<file path="config.mk">
export PLATFORM = ihp-sg13g2
export DESIGN_NAME = ov7670_stream_gen
export DESIGN_NICKNAME = d
export VERILOG_FILES = /design/src/rtl/ov7670_pkg.sv /design/src/rtl/ov7670_stream_gen_pixel_gen.sv /design/src/rtl/ov7670_stream_gen.sv
export SDC_FILE = /design/constraint.sdc
export NUM_CORES = 1
export LEC_CHECK = 0
export ABC_CLOCK_PERIOD_IN_PS = 5090
export BUFFER_PORTS_ARGS = -buffer_cell sg13g2_buf_2
export CAP_MARGIN = 20
export CELL_PAD_IN_SITES_DETAIL_PLACEMENT = 1
export CELL_PAD_IN_SITES_GLOBAL_PLACEMENT = 1
export CORE_AREA = 18 18 127 157
export DETAILED_ROUTE_END_ITERATION = 16
export DIE_AREA = 0 0 145 175
export GPL_ROUTABILITY_DRIVEN = 0
export PLACE_DENSITY_LB_ADDON = 0.3
export SYNTH_ARGS = -nofsm -noshare
export SYNTH_HDL_FRONTEND = slang
export SYNTH_HIERARCHICAL = 1
export SYNTH_SLANG_ARGS = --single-unit
</file>
<file path="constraint.sdc">
create_clock -name pclk_12 -period 5.09 [get_ports pclk_12]
set_input_delay 0.7635 -clock pclk_12 [delete_from_list [all_inputs] [get_ports pclk_12]]
set_output_delay 0.7635 -clock pclk_12 [all_outputs]
set_load 0.005 [all_outputs]
</file>
<file path="src/rtl/ov7670_pkg.sv">
// Shared types and constants for the OV7670 DVP stream generator.
// Holds FSM state encodings, pattern mode codes and the colour-bar palette.
package ov7670_pkg;

    typedef logic [2:0] state_t;

    localparam state_t ST_IDLE   = 3'd0;
    localparam state_t ST_VSYNC  = 3'd1;
    localparam state_t ST_VBACK  = 3'd2;
    localparam state_t ST_ACTIVE = 3'd3;
    localparam state_t ST_VFRONT = 3'd4;

    localparam logic [1:0] MODE_BARS  = 2'd0;
    localparam logic [1:0] MODE_RAMP  = 2'd1;
    localparam logic [1:0] MODE_CHECK = 2'd2;
    localparam logic [1:0] MODE_SOLID = 2'd3;

    localparam logic [15:0] BAR_WHITE   = 16'hFFFF;
    localparam logic [15:0] BAR_YELLOW  = 16'hFFE0;
    localparam logic [15:0] BAR_CYAN    = 16'h07FF;
    localparam logic [15:0] BAR_GREEN   = 16'h07E0;
    localparam logic [15:0] BAR_MAGENTA = 16'hF81F;
    localparam logic [15:0] BAR_RED     = 16'hF800;
    localparam logic [15:0] BAR_BLUE    = 16'h001F;
    localparam logic [15:0] BAR_BLACK   = 16'h0000;

    function automatic logic [15:0] bar_colour(input logic [2:0] idx);
        logic [15:0] c;
        case (idx)
            3'd0:    c = BAR_WHITE;
            3'd1:    c = BAR_YELLOW;
            3'd2:    c = BAR_CYAN;
            3'd3:    c = BAR_GREEN;
            3'd4:    c = BAR_MAGENTA;
            3'd5:    c = BAR_RED;
            3'd6:    c = BAR_BLUE;
            default: c = BAR_BLACK;
        endcase
        return c;
    endfunction

endpackage

</file>
<file path="src/rtl/ov7670_stream_gen_pixel_gen.sv">
// Combinational test-pattern source: (x, y, mode, solid_rgb) -> RGB565 pixel.
// Ports: x[8:0] pixel column, y_hi[5:0] = y[7:2], mode[1:0], solid_rgb[15:0], pix[15:0].
module ov7670_pixel_gen
    import ov7670_pkg::*;
#(
    parameter int H_ACTIVE = 320
) (
    input  logic [8:0]  x,
    input  logic [5:0]  y_hi,
    input  logic [1:0]  mode,
    input  logic [15:0] solid_rgb,
    output logic [15:0] pix
);

    localparam int BAR_W = H_ACTIVE / 8;

    logic [2:0] bar_idx;

    always_comb begin
        // Threshold chain instead of a divider for the bar index.
        bar_idx = 3'd0;
        for (int i = 1; i < 8; i++) begin
            if (x >= 9'(i * BAR_W)) bar_idx = 3'(i);
        end

        pix = 16'h0000;
        unique case (mode)
            MODE_BARS:  pix = bar_colour(bar_idx);
            MODE_RAMP:  pix = {x[8:4], y_hi, x[4:0]};
            MODE_CHECK: pix = (x[4] ^ y_hi[2]) ? 16'h0000 : 16'hFFFF;
            MODE_SOLID: pix = solid_rgb;
        endcase
    end

endmodule

</file>
<file path="src/rtl/ov7670_stream_gen.sv">
// OV7670 DVP transmitter: emits vsync/href/d frames of a test pattern on pclk_12.
// Ports: pclk_12, reset_n (sync, active low), enable, mode, solid_rgb -> vsync, href, d, busy, frame_done.
module ov7670_stream_gen
    import ov7670_pkg::*;
#(
    parameter int H_ACTIVE = 320,
    parameter int H_BLANK  = 144,
    parameter int V_SYNC   = 3,
    parameter int V_BACK   = 17,
    parameter int V_ACTIVE = 240,
    parameter int V_FRONT  = 10
) (
    input  logic        pclk_12,
    input  logic        reset_n,
    input  logic        enable,
    input  logic [1:0]  mode,
    input  logic [15:0] solid_rgb,
    output logic        vsync,
    output logic        href,
    output logic [7:0]  d,
    output logic        busy,
    output logic        frame_done
);

    localparam int LINE_LEN = 2 * H_ACTIVE + H_BLANK;
    localparam int HW = $clog2(LINE_LEN);
    localparam int V_M1 = (V_SYNC > V_BACK) ? V_SYNC : V_BACK;
    localparam int V_M2 = (V_ACTIVE > V_FRONT) ? V_ACTIVE : V_FRONT;
    localparam int V_MAX = (V_M1 > V_M2) ? V_M1 : V_M2;
    localparam int VW = (V_MAX > 1) ? $clog2(V_MAX) : 1;

    localparam logic [HW-1:0] H_LAST = HW'(LINE_LEN - 1);
    localparam logic [HW-1:0] H_HREF = HW'(2 * H_ACTIVE);
    localparam logic [VW-1:0] VF_LAST = VW'(V_FRONT - 1);

    state_t        state_q, state_d;
    logic [HW-1:0] h_cnt_q, h_cnt_d;
    logic [VW-1:0] v_cnt_q, v_cnt_d;
    logic [1:0]    mode_q, mode_d;
    logic [15:0]   solid_q, solid_d;
    logic          vsync_q, vsync_d;
    logic          href_q, href_d;
    logic [7:0]    d_q, d_d;
    logic          busy_q, busy_d;
    logic          frame_done_q, frame_done_d;

    logic [VW-1:0] v_last;
    logic          h_end;
    logic          v_end;
    logic [8:0]    pix_x;
    logic [5:0]    pix_y_hi;
    logic [15:0]   pix;

    always_comb begin
        state_d = state_q;
        h_cnt_d = h_cnt_q;
        v_cnt_d = v_cnt_q;
        mode_d  = mode_q;
        solid_d = solid_q;

        case (state_q)
            ST_VSYNC:  v_last = VW'(V_SYNC - 1);
            ST_VBACK:  v_last = VW'(V_BACK - 1);
            ST_ACTIVE: v_last = VW'(V_ACTIVE - 1);
            ST_VFRONT: v_last = VF_LAST;
            default:   v_last = '0;
        endcase

        h_end = (h_cnt_q == H_LAST);
        v_end = (v_cnt_q == v_last);

        if (state_q == ST_IDLE) begin
            if (enable) begin
                state_d = ST_VSYNC;
                h_cnt_d = '0;
                v_cnt_d = '0;
            end
        end else begin
            h_cnt_d = h_end ? '0 : h_cnt_q + 1'b1;
            if (h_end) begin
                v_cnt_d = v_end ? '0 : v_cnt_q + 1'b1;
                if (v_end) begin
                    case (state_q)
                        ST_VSYNC:  state_d = ST_VBACK;
                        ST_VBACK:  state_d = ST_ACTIVE;
                        ST_ACTIVE: state_d = ST_VFRONT;
                        ST_VFRONT: state_d = enable ? ST_VSYNC : ST_IDLE;
                        default:   state_d = ST_IDLE;
                    endcase
                end
            end
        end

        // Pattern settings are frozen for the whole frame.
        if (state_d == ST_VSYNC && state_q != ST_VSYNC) begin
            mode_d  = mode;
            solid_d = solid_rgb;
        end
    end

    // Outputs are computed from next-state values so the registered
    // outputs line up with the state/counters they describe.
    assign pix_x    = 9'(h_cnt_d >> 1);
    assign pix_y_hi = 6'(v_cnt_d >> 2);

    ov7670_pixel_gen #(
        .H_ACTIVE (H_ACTIVE)
    ) u_pixel_gen (
        .x         (pix_x),
        .y_hi      (pix_y_hi),
        .mode      (mode_q),
        .solid_rgb (solid_q),
        .pix       (pix)
    );

    always_comb begin
        vsync_d      = (state_d == ST_VSYNC);
        href_d       = (state_d == ST_ACTIVE) && (h_cnt_d < H_HREF);
        d_d          = 8'h00;
        if (href_d) d_d = h_cnt_d[0] ? pix[7:0] : pix[15:8];
        busy_d       = (state_d != ST_IDLE);
        frame_done_d = (state_d == ST_VFRONT) && (h_cnt_d == H_LAST)
                       && (v_cnt_d == VF_LAST);
    end

    always_ff @(posedge pclk_12) begin
        if (!reset_n) begin
            state_q      <= ST_IDLE;
            h_cnt_q      <= '0;
            v_cnt_q      <= '0;
            mode_q       <= '0;
            solid_q      <= '0;
            vsync_q      <= 1'b0;
            href_q       <= 1'b0;
            d_q          <= 8'h00;
            busy_q       <= 1'b0;
            frame_done_q <= 1'b0;
        end else begin
            state_q      <= state_d;
            h_cnt_q      <= h_cnt_d;
            v_cnt_q      <= v_cnt_d;
            mode_q       <= mode_d;
            solid_q      <= solid_d;
            vsync_q      <= vsync_d;
            href_q       <= href_d;
            d_q          <= d_d;
            busy_q       <= busy_d;
            frame_done_q <= frame_done_d;
        end
    end

    assign vsync      = vsync_q;
    assign href       = href_q;
    assign d          = d_q;
    assign busy       = busy_q;
    assign frame_done = frame_done_q;

endmodule

</file>
==> impl_metrics.toml, run 1 <==
[yosys]
synth_top_area_share_pct = 38.33
ys_warn_count = 4
postSynthAreaPerCell_um2 = 15.13
synth_cell_types = 35
synth_area_leaders = "dfrbpq_1, mux2_1, and2_1, o21ai_1, nand2_1"
ys_ff_latch = 51
syn_area_um2 = 6519
synth-seq-area-share_pct = 38.33
synth_top_area_cell = "dfrbpq_1"
synthCells = 431

[power]
irDropWorstVdd_mv = 0.9765
p_leak_nw = 442.8
p_per_area_nw_per_um2 = 111.6

[grt]
antenna_found_initial = 0
grt_util_all_layers_pct = 7.776
grt_pass1_vias = 3316
grt_pass1_wl_um = 22280
grt_max_degree = 9
grt-ovfl-total = 0

[worst_setup_path]
cp_cell_sequence = "buf_1 > inv_1 > nor3_1 > o21ai_1 > a221oi_1 > buf_1 > o21ai_1 > buf_1 > buf_1 > mux2_1 > and2_1"
path_max_fanout = 8
critPathRequiredTime_ns = 5.22
critical_path_class = "flip-flop to flip-flop"
crit_path_top_delay_cell = "o21ai_1"
cp.arrival_ns = 2.62
cpLargestDelayFamily = "buffers and inverters"
cpPeakStageDelay_ns = 0.41
cp-start-kind = "flip-flop"
crit_buf_inv = 5
critPathCaptureType = "flip-flop"
cpMostUsedCell = "buf_1"

[clock_network]
path_clk_slew_ns = 0.06
cts_sinks = 51
cts_root_buf = "buf_4"
ctsResizeCount = 0
ctsHoldBuffers = 0
clk_path_buf_depth = 2
cts_tree = "built"
cts_buffers = 9
postCtsSetupRepairBufs = 0
htreeDepth = 3
clk_latency_ns = 0.25

[detailed_routing]
metal2_length_um = 7947
route.vias.total = 3311
drt-initial-drc-count = 224
dr.pass1.iters = 4
drcViolationCount = 0
wl_um = 13800
wl_metal4_um = 642
wl_per_cell_um = 25.99
drt-vias-per-instance = 6.235
wl_metal3_um = 5214
drtAntennaViolNets = 0

[timing]
slew_viol_final = 0
drv_fanout = 0
worstMarginPinSlew_ns = 0.4701
rsz0062_at_grt = "no"
fmax_ghz = 0.4012
finalSetupViolCount = 0
finalClockSkew_ns = 0.009931
maxSlewHeadroom_pct = 81.25
period_share_pct = 48.97
fin_crit_ns = 2.493
fin_setup_tns_ns = 0
hold_violations = 0
whs_ns = 0.3707
setup_ws_ns = 2.597

[finish]
final_cell_mix = "dfrbpq_1, tiehi, and2_1"
area_growth_pct = 10.97
drive_gt1_share_pct = 9.228
nNetsFinal = 549
nFillCells = 1077
n_antenna_cell = 0

[flow_run]
drv_cap = 0

[place]
dp_slack_ns = 2.381
port_buffers = 32
dp_hpwl_um = 10960

[floorplan]
fp.dieArea_um2 = 25380
start_util_pct = 44.16
io_pins = 33
core_um2 = 14760
fp.dieW_um = 145
n_tap_cell = 0
rows = 36
die_h_um = 175

[hold_path]
hold_class = "flip-flop to flip-flop"

[status]
outcome = "finished clean"
==> per-layer routing <==
layer	vias up	part of all wire, %	GRT usage (%)
Metal2	1512	58	22.35
Metal3	93	38	10.33
Metal5	-	0	0
Metal1	1706	-	-
Metal4	0	4.7	0
==> flip-flops by register name (all words and copies together) (netlist names) <==
| register | count |
|---|---|
| busy | 1 |
| vsync | 1 |
| solid_q | 16 |
| mode_q | 2 |
| href | 1 |
| h_cnt_q | 10 |
| frame_done | 1 |
| v_cnt_q | 8 |
| state_q | 3 |
| d | 8 |
==> report_power, final <==
part / internal (mW) / switching [mW]
Sequential: 0.553 / 0.00490
Clock: 0.0682 / 0.0914
Combinational: 0.0414 / 0.0477
Total: 0.663 / 0.144
==> worst paths after layout <==
| kind | from | end | slack (ns) | cells past startpoint |
|---|---|---|---|---|
| worst min-delay path | v_cnt_q[1] | v_cnt_q[1] | 0.37 | 2 |
| worst max register to register | state_q[0] | mode_q[1] | 2.60 | 11 |
| worst min register to register | v_cnt_q[1] | v_cnt_q[1] | 0.37 | 2 |
| worst max-delay path | state_q[0] | mode_q[1] | 2.60 | 11 |
==> synthesized netlist by cell type, drive strengths merged <==
master / count
a21o: 15
a21oi: 10
a221oi: 9
a22oi: 5
and2: 44
and3: 4
and4: 4
buf: 31
dfrbpq: 51
inv: 21
mux2: 39
nand2: 34
nand2b: 7
nand3: 16
nand3b: 3
nand4: 10
nor2: 22
nor2b: 7
nor3: 22
nor4: 16
o21ai: 40
or2: 6
or3: 6
or4: 3
tiehi: 1
xnor2: 2
xor2: 3
==> cell families (layout without fill, tap and decap cells) <==
group                  Yosys count  after routing  share of synthesized area [%]
XOR/XNOR                         5              5                          1.113
multiplexers                    39             39                          10.85
flip-flops                      51             51                          38.33
other                            1             51                         0.1113
AND/OR/NAND/NOR                204            204                          29.75
AO/OA/AOI/OAI                   79             79                          12.72
buffers and inverters           52            102                          7.125
==> final cells by class <==
class	count	area, µm²	area share (%)
tie	51	370.1	5.117
sequential	51	2498	34.54
timing repair buffer	67	544.3	7.524
clock buffer	9	130.6	1.806
multi-input combinational	327	3549	49.06
clock inverter	5	27.22	0.3762
inverter	21	114.3	1.580
==> tightest hold or removal path, delay by kind of cell, from the launching register on <==
family	cells	cell delay, ns
AO/OA/AOI/OAI	2	0.12
flip-flops	1	0.22
==> through the flow <==
stage          area [µm²]  instances  power (mW)  utilization [%]
3_3_place_gp         7076        517      0.6520            47.94
5_1_grt              7234        531      0.8441            49.00
3_5_place_dp         7076        517      0.6544            47.94
4_1_cts              7234        531      0.8178            49.00
2_1_floorplan        6882        481      0.6338                -
6_report             7234        531      0.8071            49.00
Note: power is estimated with default switching activity, not from simulation.
==> inputs of run 2 (changes only) <==
Settings changed: ABC_CLOCK_PERIOD_IN_PS 5090 to 2600.
Clock period 5.09 ns to 2.6 ns, I/O delays scaled along.
==> run 2 against run 1 <==
Effect of this change: flip-flop and latch count unchanged; wire length grew 2.8%; clock power rose by 94%; non-clock buffer count increased by 18; sequential share of layout area decreased by 0.77 points; largest cell class unchanged; largest power group unchanged.
==> impl_metrics.toml, run 2 (synthesized netlist as in run 1, its figures left out) <==
[floorplan]
fp.dieW_um = 145
rows = 36
core_um2 = 14760
die_h_um = 175
n_tap_cell = 0
fp.dieArea_um2 = 25380
start_util_pct = 44.16
io_pins = 33

[place]
port_buffers = 32
placed_cells = 524
dp_hpwl_um = 11270

[flow_run]
drv_cap = 0

[grt]
grt_pass1_vias = 3390
grt-ovfl-total = 0
grt_util_all_layers_pct = 7.847
antenna_found_initial = 0
grt_max_degree = 9
grt_pass1_wl_um = 22670

[worst_setup_path]
critical_path_class = "flip-flop to flip-flop"
cp-start-kind = "flip-flop"
cp.arrival_ns = 2.45
critPathCaptureType = "flip-flop"
worstRegToRegCells = 16
r2r_end = "d[2]"
rr_startpoint = "state_q[0]"
crit_start = "state_q[0]"
path_max_fanout = 7
reg2reg_slack_ns = 0.26
crit_end = "d[2]"
critPathRequiredTime_ns = 2.70

[power]
combPwrFrac_pct = 11.8
irDropWorstVdd_mv = 2.464
switching_share_pct = 17.92
p_sw_uw = 285.1
intPower_mw = 1.305
clkPwrFrac_pct = 19.5
pwr-share-seq_pct = 68.7
p_leak_nw = 428.9
p_per_area_nw_per_um2 = 215.0

[timing]
worstMarginPinSlew_ns = 0.4733
finalSetupViolCount = 0
slew_viol_final = 0
drv_fanout = 0
fin_crit_ns = 2.344
whs_ns = 0.3770
hold_violations = 0
fmax_ghz = 0.4266
fin_setup_tns_ns = 0
maxSlewHeadroom_pct = 81.12
period_share_pct = 90.17
finalClockSkew_ns = 0.007636

[detailed_routing]
drt-vias-per-instance = 6.155
top_layer_used = "Metal4"
drcViolationCount = 0
dr.pass1.iters = 4
metal2_length_um = 8215
route.vias.total = 3379
wl_metal3_um = 5162
wl_per_cell_um = 25.85
wl_um = 14190
wl_metal4_um = 816
drtAntennaViolNets = 0
drt-initial-drc-count = 262

[clock_network]
clk_path_buf_depth = 2
cts_tree = "built"
htreeDepth = 3
path_clk_slew_ns = 0.05
clk_latency_ns = 0.24
cts_root_buf = "buf_4"
cts_sinks = 51
cts_buffers = 9

[finish]
nNetsFinal = 567
nFillCells = 1088
largest_reg_flops = 16
final_cell_mix = "dfrbpq_1, tiehi, buf_1"
n_antenna_cell = 0
regMostFlops = "solid_q"
drive_gt1_share_pct = 10.20
final_cells = 549
top_regs = "solid_q x16, h_cnt_q x10"
area_growth_pct = 13.50

[status]
outcome = "finished clean"

[hold_path]
hold_class = "input pin to flip-flop"
[run 2: what timing repair did]
action                     in CTS  in global routing
gates resized for setup         0                  1
hold buffers                    0                  0
setup endpoints to repair       0                 11
setup buffers                   0                 11
[run 2: metrics by stage]
step                total power, mW  setup WS (ns)  cell area [µm²]  utilization (%)
global placement              1.281         0.2554             7138            48.35
global route                  1.657       -0.02365             7399            50.12
CTS                           1.598         0.1480             7296            49.42
floorplan                     1.241         0.6005             6882                -
finish                        1.591         0.2557             7399            50.12
detailed placement            1.287         0.1917             7138            48.35
[run 2: worst min-delay path by stage]
stage                           from         end  cells past startpoint
after floorplan           v_cnt_q[1]  v_cnt_q[1]                      2
after global placement    v_cnt_q[1]  v_cnt_q[1]                      2
after detailed placement  v_cnt_q[1]  v_cnt_q[1]                      2
after CTS                    reset_n  state_q[2]                      2
after global routing         reset_n  state_q[2]                      2
final                         enable       vsync                      3
[run 2: routing by layer]
layer   global-route usage (%)  vias up
Metal1                       -     1746
Metal2                   22.97     1542
Metal3                   9.925       91
Metal4                  0.2555        0
Metal5                       0        -
[run 2: power groups by stage]
stage                     logic, mW  clock network (mW)  registers, mW
after floorplan               0.137                   0           1.10
after global placement        0.173                   0           1.11
after detailed placement      0.178                   0           1.11
after CTS                     0.179               0.327           1.09
after global routing          0.208               0.356           1.09
final                         0.188               0.310           1.09
[run 2: final cells by class]
| type | count | area, µm² | area share [%] |
|---|---|---|---|
| timing repair buffer | 85 | 709.4 | 9.588 |
| sequential | 51 | 2498 | 33.77 |
| clock inverter | 5 | 27.22 | 0.3678 |
| inverter | 21 | 114.3 | 1.545 |
| clock buffer | 9 | 130.6 | 1.766 |
| tie | 51 | 370.1 | 5.002 |
| multi-input combinational | 327 | 3549 | 47.96 |
[run 2: worst max-delay path, cell delays in order (launching register included)]
cell	delay [ns]
dfrbpq_1	0.22
buf_2	0.14
inv_1	0.11
nor3_1	0.18
o21ai_1	0.16
a221oi_1	0.24
or4_1	0.15
a22oi_1	0.07
buf_4	0.10
xnor2_1	0.13
nand2_2	0.11
o21ai_1	0.15
buf_1	0.13
a21o_1	0.07
mux2_1	0.10
o21ai_1	0.06
nor3_1	0.08
